$ cat src/rtl/uart_tx_if.sv
// uart_tx_if: valid/ready byte write port into the UART transmitter FIFO
interface uart_tx_if;
    logic [7:0] tx_data;
    logic       tx_valid;
    logic       tx_ready;

    modport master (output tx_data, output tx_valid, input tx_ready);
    modport slave  (input tx_data, input tx_valid, output tx_ready);
endinterface

$ cat src/rtl/uart_tx.sv
// uart_tx: FIFO-buffered 8N1 UART transmitter with runtime baud divider
module uart_tx #(
    parameter int FIFO_DEPTH = 4,
    parameter int DATA_BITS  = 8
) (
    input  logic        clk,
    input  logic        rst,
    input  logic [15:0] baud_div,
    uart_tx_if.slave    wr,
    output logic        TX,
    output logic        tx_busy,
    output logic        tx_done
);
    localparam int AW = $clog2(FIFO_DEPTH);

    typedef enum logic [1:0] {IDLE, START, DATA, STOP} state_t;

    state_t                 state_q, state_d;
    logic [DATA_BITS-1:0]   mem_q [FIFO_DEPTH];
    logic [DATA_BITS-1:0]   mem_d [FIFO_DEPTH];
    logic [AW-1:0]          wr_ptr_q, wr_ptr_d, rd_ptr_q, rd_ptr_d;
    logic [AW:0]            count_q, count_d;
    logic [15:0]            cnt_q, cnt_d, period_q, period_d;
    logic [2:0]             bit_idx_q, bit_idx_d;
    logic [DATA_BITS-1:0]   shift_q, shift_d;
    logic                   tx_q, tx_d, busy_q, busy_d, done_q, done_d;
    logic                   push, pop, last, fifo_empty;

    // Count never exceeds the power-of-2 depth, so its MSB alone flags full
    assign fifo_empty  = (count_q == '0);
    assign wr.tx_ready = !count_q[AW];
    assign push        = wr.tx_valid && wr.tx_ready;
    assign last        = (cnt_q == period_q - 16'd1);
    assign pop         = !fifo_empty && (state_q == IDLE || (state_q == STOP && last));
    assign TX          = tx_q;
    assign tx_busy     = busy_q;
    assign tx_done     = done_q;

    // Next-state: FIFO bookkeeping, bit timing and frame sequencing; a pop restarts a frame
    always_comb begin
        state_d   = state_q;
        mem_d     = mem_q;
        wr_ptr_d  = wr_ptr_q;
        rd_ptr_d  = rd_ptr_q;
        cnt_d     = (state_q == IDLE) ? cnt_q : (last ? '0 : cnt_q + 16'd1);
        period_d  = period_q;
        bit_idx_d = bit_idx_q;
        shift_d   = shift_q;
        if (push) begin
            mem_d[wr_ptr_q] = wr.tx_data;
            wr_ptr_d        = wr_ptr_q + 1'b1;
        end
        case (state_q)
            START: if (last) begin
                state_d   = DATA;
                bit_idx_d = '0;
            end
            DATA: if (last) begin
                shift_d   = shift_q >> 1;
                bit_idx_d = bit_idx_q + 3'd1;
                state_d   = (bit_idx_q == 3'(DATA_BITS - 1)) ? STOP : DATA;
            end
            STOP: if (last) state_d = IDLE;
            default: ;
        endcase
        if (pop) begin
            shift_d  = mem_q[rd_ptr_q];
            rd_ptr_d = rd_ptr_q + 1'b1;
            period_d = (baud_div < 16'd2) ? 16'd2 : baud_div;
            cnt_d    = '0;
            state_d  = START;
        end
        count_d = count_q + {{AW{1'b0}}, push} - {{AW{1'b0}}, pop};
        tx_d    = (state_q == START) ? 1'b0 : (state_q == DATA) ? shift_q[0] : 1'b1;
        done_d  = (state_q == STOP) && last;
        busy_d  = (state_q != IDLE) || !fifo_empty;
    end

    // State and registered outputs; the line level lags the state by one cycle
    always_ff @(posedge clk) begin
        if (rst) begin
            state_q   <= IDLE;
            wr_ptr_q  <= '0;
            rd_ptr_q  <= '0;
            count_q   <= '0;
            cnt_q     <= '0;
            period_q  <= 16'd2;
            bit_idx_q <= '0;
            shift_q   <= '0;
            tx_q      <= 1'b1;
            busy_q    <= 1'b0;
            done_q    <= 1'b0;
        end else begin
            state_q   <= state_d;
            mem_q     <= mem_d;
            wr_ptr_q  <= wr_ptr_d;
            rd_ptr_q  <= rd_ptr_d;
            count_q   <= count_d;
            cnt_q     <= cnt_d;
            period_q  <= period_d;
            bit_idx_q <= bit_idx_d;
            shift_q   <= shift_d;
            tx_q      <= tx_d;
            busy_q    <= busy_d;
            done_q    <= done_d;
        end
    end
endmodule

$ cat src/flat_wrapper.sv
// flat-port wrapper written by rule: the top's interface ports become plain ports
module uart_tx_flat 
#(
    parameter int FIFO_DEPTH = 4,
    parameter int DATA_BITS  = 8
)
  (clk, rst, baud_div, TX, tx_busy, tx_done, wr_tx_data, wr_tx_valid, wr_tx_ready);
  uart_tx_if wr_i ();
  input  logic clk;
  input  logic rst;
  input  logic [15:0] baud_div;
  output logic TX;
  output logic tx_busy;
  output logic tx_done;
  input wire logic [$bits(wr_i.tx_data)-1:0] wr_tx_data;
  input wire logic [$bits(wr_i.tx_valid)-1:0] wr_tx_valid;
  output wire logic [$bits(wr_i.tx_ready)-1:0] wr_tx_ready;
  assign wr_i.tx_data = wr_tx_data;
  assign wr_i.tx_valid = wr_tx_valid;
  assign wr_tx_ready = wr_i.tx_ready;
  uart_tx #(.FIFO_DEPTH(FIFO_DEPTH), .DATA_BITS(DATA_BITS)) u_core (.clk(clk), .rst(rst), .baud_div(baud_div), .wr(wr_i), .TX(TX), .tx_busy(tx_busy), .tx_done(tx_done));
endmodule
$ cat config.mk
export PLATFORM = ihp-sg13g2
export DESIGN_NAME = uart_tx_flat
export DESIGN_NICKNAME = d
export VERILOG_FILES = /design/src/rtl/uart_tx_if.sv /design/src/rtl/uart_tx.sv /design/src/flat_wrapper.sv
export SDC_FILE = /design/constraint.sdc
export NUM_CORES = 1
export LEC_CHECK = 0
export BUFFER_PORTS_ARGS = -buffer_cell sg13g2_buf_4
export CORE_MARGIN = 25
export CORE_UTILIZATION = 50
export CTS_BUF_LIST = sg13g2_buf_4
export DETAILED_ROUTE_END_ITERATION = 7
export GPL_TIMING_DRIVEN = 0
export PLACE_DENSITY = 0.69
export SKIP_CTS_REPAIR_TIMING = 1
export SLEW_MARGIN = 0
export SYNTH_ARGS = -nofsm -noshare
export SYNTH_HDL_FRONTEND = slang
export SYNTH_SLANG_ARGS = --single-unit
export TNS_END_PERCENT = 1
$ cat constraint.sdc
create_clock -name clk -period 2.1 [get_ports clk]
set_input_delay 0.315 -clock clk [delete_from_list [all_inputs] [get_ports clk]]
set_output_delay 0.315 -clock clk [all_outputs]
set_load 0.05 [all_outputs]
Yosys cells after proc, flatten, opt, wreduce, memory -nomap -nowiden
Cells that the tools add are included. W data, S select, Z words.

Bits in registers: 87. Bits of input ports: 27. Logic and storage cells: 85.

Add/subtract/negate cells: 7. Order comparisons: 4. Equal/unequal tests: 11. Mux-type cells: 22. Bitwise gates (word level): 3. Reduce and logical (&&, ||, !) cells: 22.

Operators by type and width (number): $mux W8 (6); $bwmux W32 (1); $mux W16 (2); $add A16 B1 Y16 const B (1); $bmux W8 S2 (1); $demux W8 S2 (1); $eq A16 B16 Y1 (1); $lt A16 B2 Y1 const B (1); $sub A16 B1 Y16 const B (1); $ne A3 B1 Y1 const B (3); $reduce_and A4 Y1 (2); $reduce_bool A2 Y1 (4); $ge A3 B3 Y1 const B (2); $mux W2 (3); $mux W3 (2); $ne A2 B1 Y1 const B (3); $not A2 Y3 (2); $pmux W2 S3 (1); $pmux W3 S2 (1); $add A2 B1 Y2 const B (2); $eq A2 B2 Y1 const B (2); $logic_and A1 B1 Y1 (4); $mux W1 (4); $reduce_and A2 Y1 (2); other kinds (15) (17).

Logic depth before layout (Yosys ltp)
Gate-level depths: netlist (run 1).

Word-level depth: 7. Depth in mapped cells: 15. Mapped depth without buffers: 9.

Worst setup path before layout (run 1)
No wires, ideal clock.

Kind: register -> register. From: register u_core.period_q[0]. To: register u_core.period_q[7]. Library setup time: 128 ps. Arrival time: 1776 ps. Data required time: 1972 ps. Setup slack: 196 ps. Stages on the path, launching flop included: 16. Path buffers: 6. Clock period less this slack: 1904 ps. Path through: dfrbpq_1 -> buf_16 -> nor4_2 -> nand4_1 -> buf_4 -> or3_1 -> a221oi_1 -> and4_1 -> buf_8 -> and2_2 -> buf_8 -> a21o_2 -> buf_8 -> buf_16 -> nand2_2 -> a21oi_2.

Longest elaborated chain between the ends: 5.

RTL lines: start, declared (RTL line uart_tx.sv:23) `logic [15:0] cnt_q, cnt_d, period_q, period_d;`; start signal, assigned (RTL line uart_tx.sv:100) `period_q <= period_d;`; $sub A16 B1 Y16 (RTL line uart_tx.sv:33) `assign last = (cnt_q == period_q - 16'd1);`; $eq A16 B16 Y1 (RTL line uart_tx.sv:33); $logic_and A1 B1 Y1 (RTL line uart_tx.sv:34) `assign pop = !fifo_empty && (state_q == IDLE || (state_q == STOP && last));`; $logic_or A1 B1 Y1 (RTL line uart_tx.sv:34); $logic_and A1 B1 Y1 (RTL line uart_tx.sv:34).

No other way between the ends. A chain may end at the register's enable or synchronous reset.

Worst setup path in the final report (run 1)
From: register u_core.period_q[1]. To: register u_core.period_q[11].

Same word-level chain as after synthesis.

==> results of run 1 <==
synth_stat cells, types with 14 or more instances:
master	instances	area share (%)
a21oi_2	17	2.6
mux2_1	37	7.2
nand2_1	26	2.0
o21ai_1	17	1.7
a21oi_1	15	1.5
dfrbpq_1	87	46
nor2_1	42	3.3
buf_1	24	1.9
xnor2_1	23	3.6
nor3_1	14	1.4
nand2_2	25	2.9
inv_1	21	1.2
per-stage QoR:
stage | instances | cell area (sq um)
finish | 686 | 11170
floorplan | 595 | 9947
global placement | 624 | 10370
global route | 686 | 11170
CTS | 667 | 10790
detailed placement | 641 | 10490
how the worst max path moves through the flow:
stage / slack (ns) / to / start / cells past startpoint
global route: -0.15 / u_core.period_q[12] / u_core.period_q[1] / 16
detailed placement: -0.64 / u_core.period_q[12] / u_core.period_q[0] / 16
CTS: -0.67 / u_core.period_q[11] / u_core.period_q[0] / 17
finish: -0.005 / u_core.period_q[11] / u_core.period_q[1] / 15
global placement: -0.03 / u_core.shift_q[3] / u_core.period_q[0] / 14
floorplan: 0.20 / u_core.period_q[7] / u_core.period_q[0] / 15
state kept, by name (all words and copies together), names as in the netlist, 3 cells and up:
register          flops
u_core.shift_q        8
u_core.count_q        3
u_core.bit_idx_q      3
u_core.cnt_q         16
u_core.mem_q         32
u_core.period_q      16
tightest hold or removal path, cell delays in order:
cell and delay, ns:
buf_4 0.06, nand2_2 0.03, a21oi_2 0.04
layer usage:
layer	track usage [%]	vias up	part of all wire, %
Metal1	-	2094	-
Metal2	17.42	1722	60
Metal3	8.898	81	37
Metal4	0.1563	0	2.4
Metal5	0	-	0
placed cells by master (no fill, tap or decap), types with 14 or more instances in the layout:
cell type	Yosys	layout
xnor2_1	23	23
o21ai_1	17	17
tiehi	1	87
a21oi_2	17	18
inv_1	21	30
buf_8	9	15
nand2_1	26	23
mux2_1	37	37
dfrbpq_1	87	85
nor2_1	42	38
a21oi_1	15	14
buf_4	6	51
buf_1	24	52
nand2_2	25	28
power breakdown:
part	total [mW]	internal [mW]	switching, mW
registers	2.71	2.61	0.104
clock network	0.694	0.309	0.385
logic	1.03	0.565	0.467
total	4.44	3.48	0.957
final cells by class:
| cell class | count | area share [%] |
|---|---|---|
| plain buffers | 43 | 5.165 |
| multi-input cells | 353 | 39.01 |
| clock inverters | 9 | 0.4385 |
| inverters | 21 | 1.023 |
| tie cells | 87 | 5.652 |
| flip-flops and latches | 87 | 38.18 |
| clock buffers | 17 | 2.209 |
| repair buffers | 69 | 8.316 |
kinds of logic (layout without fill, tap and decap cells):
family                    Yosys count  in the layout  share of synthesized area (%)
xor gates and xnor gates           34             34                          5.294
other                               1             87                        0.07785
and+or+nand+nor                   206            206                          21.72
AOI/OAI and AO/OA                  68             68                          8.465
muxes                              45             45                          10.47
buffers and inverters              68            159                          8.252
DFF                                87             87                          45.72
==> run_results.csv, run 1 <==
group,metric,value,unit
run_status,run_status,"finished, violations left",
run_status,violations,"fanout limit, setup timing",
clock_network,cts.htree.levels,4,
floorplan,start_util,51.87,%
timing,clock.fmax,475.1,MHz
synthesis,yosysSeqAreaShare,45.72,%
floorplan,rows,35,
setup_path,cpPeakStageDelay,0.25,ns
setup_path,end_kind,"register",
clock_network,clk_path_buf_depth,2,
floorplan,core_area,17970,sq um
finish,final_util,62.16,%
global_route,grt_util_all_layers,6.370,%
clock_network,cts.clk_slew.worst_paths,0.05,ns
timing,holdWs,0.1924,ns
global_route,antenna_found_initial,0,
timing,slew_headroom,83.49,%
setup_path,crit_slowest_cell,"or4_1",
setup_path,timing.rr.end,"u_core.period_q[11]",
clock_network,cts.sinks,87,
floorplan,num_io_pins,31,
setup_path,worstPathCellList,"buf_8 -> nor4_2 -> and3_1 -> buf_8 -> a21oi_2 -> or4_1 -> a221oi_1 -> buf_4 -> and2_2 -> a21o_2 -> buf_8 -> buf_16 -> buf_16 -> nand2_2 -> a21oi_2",
job,drv_cap,0,
hold_path,hold_end,"u_core.period_q[7]",
floorplan,tap_cells,0,
setup_path,rrSetupSlack,-0.005,ns
synthesis,synth-seq-cells,87,
finish,multi_input_area,4358,sq um
route,drtAntennaViolNets,0,
setup_path,r2r_cells,15,
route,wl_metal4,373,um
route,drc,0,
setup_path,r2r_start,"u_core.period_q[1]",
timing,slew_viol_final,0,
route,vias,3897,
floorplan,die_h,186.5,um
global_route,grt_max_degree,17,
power_and_ir_drop,powerDensity,397.4,nW/um^2
timing,rsz0062_at_grt,"yes",
global_route,grt_first_pass_wirelength,25400,um
setup_path,critPathMostFrequentCell,"buf_8",
synthesis,syn_inst,509,
hold_path,hold_path.startpoint,"baud_div[7]",
timing,worstMarginPinSlew,0.4139,ns
route,first_pass_iters,4,
clock_network,clkLatencyLatePin,0.29,ns
synthesis,synth-warning-count,1,
setup_path,critical-path-top-delay-family,"simple AND/OR/NAND/NOR gates",
finish,diodes,0,
finish,fill_cells,919,
route,wl_per_cell,23.14,um
synthesis,postSynthAreaPerCell,18.32,sq um
hold_path,hold_depth,3,
timing,fanout_violations,1,
power_and_ir_drop,total_power,4.440,mW
synthesis,synth_cell_types,39,
setup_path,critPathRequiredTime,2.26,ns
setup_path,path_buf_inv,6,
setup_path,arrival,2.26,ns
synthesis,synth_top_flop_cell,"dfrbpq_1",
timing,hold_viol,0,
floorplan,die_area,34800,sq um
route,vias_per_cell,5.681,
timing,finalSetupTns,-0.008431,ns
clock_network,cts_buffers,17,
route,drt_iter0_markers,204,
power_and_ir_drop,vdd_drop_max,0.008410,V
finish,fin_nets,706,
placement,dp_hpwl,12310,um
route,metal3_length,5909,um
placement,gp_congestion,0.4493,
clock_network,cts_root_buffer,"buf_4",
timing,period_needed,2.105,ns
floorplan,die_width,186.5,um
clock_network,cts_tree,"done",
finish,register_area,4266,sq um
route,wl_metal2,9589,um
placement,io_buffers,29,
finish,drive_gt1_share,22.01,%
route,wirelength,15870,um
setup_path,path_class,"reg -> reg",
power_and_ir_drop,power_leakage,490.6,nW
finish,areaGrowthSynthToFinish,19.83,%
setup_path,crit_path_max_fanout,8,
timing,fin_worst_skew,0.008714,ns
hold_path,hold_path_class,"in -> reg",
setup_path,start_kind,"register",
synthesis,synthesis.area,9322,sq um
timing,layout_setup_ws,-0.004955,ns
timing,setup_viol,2,
global_route,gr-total-overflow,0,
global_route,grt_pass1_vias,4024,
timing,period_share,100.2,%
placement,pre_cts_ws,-0.6378,ns
(Power assumes the default switching activity.)
==> run 2: changes to the inputs <==
--- a/config.mk
+++ b/config.mk
@@ -5,13 +5,15 @@
 export SDC_FILE = /design/constraint.sdc
 export NUM_CORES = 1
 export LEC_CHECK = 0
+export ABC_AREA = 1
 export BUFFER_PORTS_ARGS = -buffer_cell sg13g2_buf_4
 export CORE_MARGIN = 25
 export CORE_UTILIZATION = 50
 export CTS_BUF_LIST = sg13g2_buf_4
+export CTS_CLUSTER_DIAMETER = 100
 export DETAILED_ROUTE_END_ITERATION = 7
 export GPL_TIMING_DRIVEN = 0
-export PLACE_DENSITY = 0.69
+export PLACE_DENSITY = 0.7
 export SKIP_CTS_REPAIR_TIMING = 1
 export SLEW_MARGIN = 0
 export SYNTH_ARGS = -nofsm -noshare
==> run_results.csv, run 2 <==
group,metric,value,unit
finish,reg_top3,"u_core.mem_q (32), u_core.cnt_q (16), u_core.period_q (16)",
route,drt_iter0_markers,324,
timing,slew_viol_final,0,
job,drv_cap,0,
finish,drive_gt1_share,15.52,%
finish,top_register,"u_core.mem_q",
floorplan,die_width,178.6,um
power_and_ir_drop,internal_power,4.119,mW
route,wirelength,16290,um
synthesis,postSynthAreaPerCell,15.00,sq um
setup_path,end_kind,"register",
hold_path,hold_path_class,"in -> reg",
synthesis,synth-warning-count,1,
finish,mostFrequentLayoutCells,"105 x nand2_1, 87 x tiehi, 85 x dfrbpq_1, 62 x inv_1, 54 x o21ai_1",
floorplan,num_io_pins,31,
synthesis,synth_top_area_cell,"dfrbpq_1",
floorplan,core_area,15930,sq um
global_route,antenna_found_initial,0,
route,vias,4132,
power_and_ir_drop,p_sw,1.638,mW
global_route,grt_first_pass_wirelength,25340,um
route,drtAntennaViolNets,0,
timing,slew_headroom,84.94,%
placement,dp_hpwl,12500,um
placement,pre_cts_ws,-0.9623,ns
route,vias_per_cell,5.576,
synthesis,synthMuxAreaShare,0,%
synthesis,synthesis.area,8266,sq um
run_status,run_status,"finished, violations left",
synthesis,synthTopCellsByArea,"dfrbpq_1 52%, nand2_1 10%, o21ai_1 5.9%",
global_route,grt_pass1_vias,4018,
power_and_ir_drop,vdd_drop_max,0.009560,V
clock_network,cts_buffers,17,
finish,layout_commonest_cell,"nand2_1",
synthesis,yosys.area_share.simple,25.92,%
synthesis,yosysMostFrequentCell,"nand2_1",
floorplan,rows,33,
setup_path,critPathRequiredTime,2.26,ns
setup_path,start_kind,"register",
clock_network,cts.sinks,87,
placement,gp_congestion,0.4869,
setup_path,path_class,"reg -> reg",
finish,largest_register_ffs,32,
power_and_ir_drop,power_leakage,399.1,nW
synthesis,synth-seq-cells,87,
synthesis,syn_inst,551,
global_route,grt_util_all_layers,7.135,%
route,first_pass_iters,4,
route,drc,0,
power_and_ir_drop,clock_power_share,11.9,%
synthesis,synth.top_cell.area_share,51.56,%
power_and_ir_drop,switching_share,28.44,%
timing,clock.fmax,375.3,MHz
timing,period_needed,2.665,ns
clock_network,clk_path_buf_depth,2,
clock_network,clkLatencyLatePin,0.29,ns
floorplan,die_h,178.6,um
floorplan,start_util,51.90,%
clock_network,cts_root_buffer,"buf_4",
clock_network,cts.htree.levels,4,
finish,areaGrowthSynthToFinish,24.23,%
timing,fanout_violations,1,
synthesis,synth_comb_area_leader,"simple AND/OR/NAND/NOR gates",
run_status,violations,"fanout limit, setup timing",
power_and_ir_drop,powerDensity,560.6,nW/um^2
timing,hold_viol,0,
synthesis,synth_top_flop_cell,"dfrbpq_1",
timing,setup_viol,51,
finish,fin_nets,761,
synthesis,synth_cell_types,32,
power_and_ir_drop,comb_power_share,32.9,%
timing,layout_setup_ws,-0.5648,ns
setup_path,arrival,2.82,ns
setup_path,crit_path_max_fanout,8,
global_route,grt_max_degree,17,
timing,holdWs,0.2274,ns
floorplan,tap_cells,0,
floorplan,die_area,31890,sq um
synthesis,synth_compound_area_share,13.10,%
clock_network,cts.clk_slew.worst_paths,0.05,ns
power_and_ir_drop,total_power,5.757,mW
finish,diodes,0,
synthesis,synthXorXnorAreaFrac,2.634,%
timing,worstMarginPinSlew,0.3776,ns
power_and_ir_drop,p_seq_share,55.2,%
global_route,gr-total-overflow,0,
synthesis,yosysSeqAreaShare,51.56,%
clock_network,cts_tree,"done",
timing,rsz0062_at_grt,"yes",
timing,fin_worst_skew,0.008249,ns
placement,io_buffers,30,
route,wl_per_cell,21.98,um
synthesis,ys_top_cells_by_count,"115 x nand2_1, 87 x dfrbpq_1, 55 x inv_1, 54 x o21ai_1, 49 x a21oi_1",
timing,period_share,126.9,%
-- run 2: cell count changes in the layout (fill, tap and decap cells not counted), moves of 12 or more --
cell	previous run	this run
nand2_2	28	15
nand2_1	23	105
mux2_1	37	0
inv_1	30	62
a21oi_1	14	44
nand3_1	10	27
o21ai_1	17	54
a21oi_2	18	6
-- run 2: kinds of logic (layout without fill, tap and decap cells) --
family	after synthesis	after routing
flops	87	87
other cells	1	87
xor+xnor	15	15
simple gates	252	252
compound gates	116	116
buf+inv	80	184
-- run 2: metrics by stage --
stage	TNS (ns)	instances	cell area, sq um	util [%]
after global placement	-18.13	667	9326	58.56
after floorplan	0	637	8891	-
after global routing	-34.13	741	10270	64.48
after CTS	-38.69	714	9774	61.37
final	-23.23	741	10270	64.48
after detailed placement	-37.53	688	9478	59.51
-- run 2: layout make-up --
class	count	area [sq um]
Fill cell	853	5657
Sequential cell	87	4266
Multi-Input combinational cell	383	3536
Timing Repair Buffer	78	983.4
Tie cell	87	631.4
Inverter	56	321.1
Clock buffer	17	246.8
Buffer	24	235.9
Clock inverter	9	48.99
-- run 2: path summary, 6_finish.rpt --
path | from | endpoint | slack (ns) | cells past startpoint
max | u_core.period_q[1] | u_core.cnt_q[10] | -0.56 | 23
min reg2reg | u_core.mem_q[22] | u_core.mem_q[22] | 0.29 | 2
min | baud_div[3] | u_core.period_q[3] | 0.23 | 3
max reg2reg | u_core.period_q[1] | u_core.cnt_q[10] | -0.56 | 23
-- run 2: layer usage --
metal	global-route usage, %	routed length [um]	vias to the layer above
Metal1	-	-	2178
Metal2	20.44	9681	1851
Metal3	9.367	6039	103
Metal4	0.05737	567	0
Metal5	0	0	-
-- run 2: critical path, cell delays in order, from the launching register on --
cell and delay, ns:
dfrbpq_2 0.21, nor2_2 0.11, nand4_1 0.15, buf_4 0.11, nor3_2 0.12, nand4_1 0.14, buf_4 0.12, nor3_2 0.16
nand4_1 0.26, nand2_1 0.10, nand2b_1 0.09, nor2b_2 0.10, nand3_1 0.05, buf_4 0.10, nand2_2 0.05, nand2_2 0.04
buf_8 0.09, buf_16 0.08, inv_8 0.03, nor2_2 0.08, nand2_2 0.10, buf_8 0.10, buf_16 0.08, nor3_2 0.07
-- run 2: power by group through the flow --
stage | combinational [mW] | sequential [mW] | clock (mW)
after global routing | 2.11 | 3.22 | 0.780
after detailed placement | 1.55 | 3.20 | 0
after CTS | 1.55 | 3.17 | 0.710
after floorplan | 1.10 | 3.16 | 0
after global placement | 1.43 | 3.18 | 0
final | 1.89 | 3.18 | 0.688
==> run 3: changes to the inputs <==
--- a/config.mk
+++ b/config.mk
@@ -12,7 +12,7 @@
 export CTS_BUF_LIST = sg13g2_buf_4
 export CTS_CLUSTER_DIAMETER = 100
 export DETAILED_ROUTE_END_ITERATION = 7
-export GPL_TIMING_DRIVEN = 0
+export GPL_TIMING_DRIVEN = 1
 export PLACE_DENSITY = 0.7
 export SKIP_CTS_REPAIR_TIMING = 1
 export SLEW_MARGIN = 0
==> run_results.csv, run 3 (synthesis gave the netlist of run 2 again) <==
group,metric,value,unit
global_route,grt_pass1_vias,4005,
setup_path,critPathLaunch,"u_core.period_q[1]",
floorplan,num_io_pins,31,
job,drv_cap,0,
route,metal3_length,5602,um
timing,fin_worst_skew,0.007494,ns
finish,layout_commonest_cell,"nand2_1",
power_and_ir_drop,total_power,5.697,mW
floorplan,die_area,31890,sq um
setup_path,critPathRequiredTime,2.26,ns
route,first_pass_iters,4,
timing,layout_setup_ws,-0.1757,ns
timing,worstMarginPinSlew,0.3596,ns
route,vias,4033,
global_route,grt_max_degree,17,
timing,slew_viol_final,0,
power_and_ir_drop,comb_power_share,32.3,%
clock_network,cts.sinks,87,
timing,period_share,108.4,%
finish,mostFrequentLayoutCells,"102 x nand2_1, 87 x tiehi, 85 x dfrbpq_1, 63 x inv_1, 60 x buf_1",
run_status,violations,"fanout limit, setup timing",
power_and_ir_drop,clock_power_share,12.0,%
route,drt_iter0_markers,205,
route,wirelength,14890,um
route,wl_per_cell,19.88,um
route,drc,0,
finish,final_util,64.43,%
setup_path,start_kind,"register",
clock_network,cts_root_buffer,"buf_4",
route,vias_per_cell,5.385,
finish,reg_top3,"u_core.mem_q (32), u_core.cnt_q (16), u_core.period_q (16)",
setup_path,crit_path_max_fanout,8,
global_route,gr-total-overflow,0,
clock_network,cts.clk_slew.worst_paths,0.05,ns
timing,finalSetupTns,-6.289,ns
timing,hold_viol,0,
floorplan,core_area,15930,sq um
timing,fanout_violations,1,
setup_path,r2r_start,"u_core.period_q[1]",
route,drtAntennaViolNets,0,
hold_path,hold_path.startpoint,"rst",
placement,place_inst,712,
route,wl_metal4,400,um
finish,fin_nets,769,
global_route,grt_util_all_layers,6.543,%
power_and_ir_drop,internal_power,4.097,mW
finish,finalNonFillerCells,749,
timing,rsz0062_at_grt,"yes",
setup_path,end_kind,"register",
global_route,antenna_found_initial,0,
clock_network,cts_buffers,17,
clock_network,cts.htree.levels,4,
power_and_ir_drop,switching_share,28.07,%
finish,areaGrowthSynthToFinish,24.14,%
power_and_ir_drop,powerDensity,555.1,nW/um^2
power_and_ir_drop,vdd_drop_max,0.008596,V
placement,io_buffers,30,
global_route,grt_first_pass_wirelength,23950,um
timing,clock.fmax,439.4,MHz
timing,slew_headroom,85.66,%
timing,setup_viol,47,
run_status,run_status,"finished, violations left",
clock_network,cts_tree,"done",
placement,gp_congestion,0.4918,
placement,dp_hpwl,11650,um
finish,top_register,"u_core.mem_q",
floorplan,die_width,178.6,um
floorplan,die_h,178.6,um
floorplan,start_util,51.90,%
finish,diodes,0,
finish,largest_register_ffs,32,
power_and_ir_drop,p_sw,1.599,mW
clock_network,clk_path_buf_depth,2,
power_and_ir_drop,p_seq_share,55.8,%
floorplan,rows,33,
finish,drive_gt1_share,16.02,%
timing,period_needed,2.276,ns
floorplan,tap_cells,0,
power_and_ir_drop,power_leakage,403.2,nW
setup_path,path_class,"reg -> reg",
clock_network,clkLatencyLatePin,0.29,ns
timing,holdWs,0.1898,ns
route,wl_metal2,8889,um
hold_path,hold_path_class,"in -> reg",
setup_path,arrival,2.43,ns
-- run 3: cell types whose count changed in the layout (fill, tap and decap cells not counted), sizes merged --
cell  change
buf       +8
-- run 3: per-layer routing --
layer   global-route usage (%)  share of wire, %  vias up
Metal5                       0                 0        -
Metal4                       0               2.7        0
Metal3                   9.091                38       67
Metal2                   18.14                60     1783
Metal1                       -                 -     2183
-- run 3: critical path, cell delays in order, from the launching register on --
cell      delay (ns)
dfrbpq_2        0.19
nor2_2          0.08
nand4_1         0.15
nor3_2          0.13
nand4_1         0.11
buf_2           0.11
nor3_2          0.15
buf_2           0.12
nand4_1         0.16
nand2_1         0.09
nand2_2         0.07
nand2_2         0.04
nor2b_2         0.04
nand3_1         0.06
nand2_2         0.06
nand2_2         0.07
buf_8           0.10
inv_8           0.03
nor2_2          0.06
nand2_2         0.12
buf_8           0.12
nor3_2          0.07
-- run 3: final timing paths --
kind | end | slack [ns] | depth (start not counted)
hold / removal | u_core.shift_q[1] | 0.19 | 2
hold reg to reg | u_core.mem_q[11] | 0.30 | 2
setup / recovery | u_core.cnt_q[7] | -0.18 | 21
setup reg to reg | u_core.cnt_q[7] | -0.18 | 21
-- run 3: per-stage QoR --
| step | area (sq um) | setup WS [ns] |
|---|---|---|
| after detailed placement | 9700 | -0.1982 |
| after floorplan | 8891 | 0.03570 |
| final | 10260 | -0.1757 |
| after global routing | 10260 | -0.3707 |
| after global placement | 9700 | -0.08540 |
| after CTS | 9996 | -0.2376 |
-- run 3: power groups by stage --
stage | registers (mW) | clock network [mW] | logic (mW)
2_1_floorplan | 3.16 | 0 | 1.10
5_1_grt | 3.21 | 0.778 | 2.04
6_report | 3.18 | 0.682 | 1.84
4_1_cts | 3.17 | 0.709 | 1.65
3_5_place_dp | 3.20 | 0 | 1.63
3_3_place_gp | 3.19 | 0 | 1.58
-- run 3: layout make-up --
| type | count | area, sq um |
|---|---|---|
| Clock buffer | 17 | 246.8 |
| Timing Repair Buffer | 110 | 1190 |
| Multi-Input combinational cell | 383 | 3560 |
| Fill cell | 837 | 5665 |
| Sequential cell | 87 | 4266 |
| Tie cell | 87 | 631.4 |
| Inverter | 56 | 319.3 |
| Clock inverter | 9 | 48.99 |
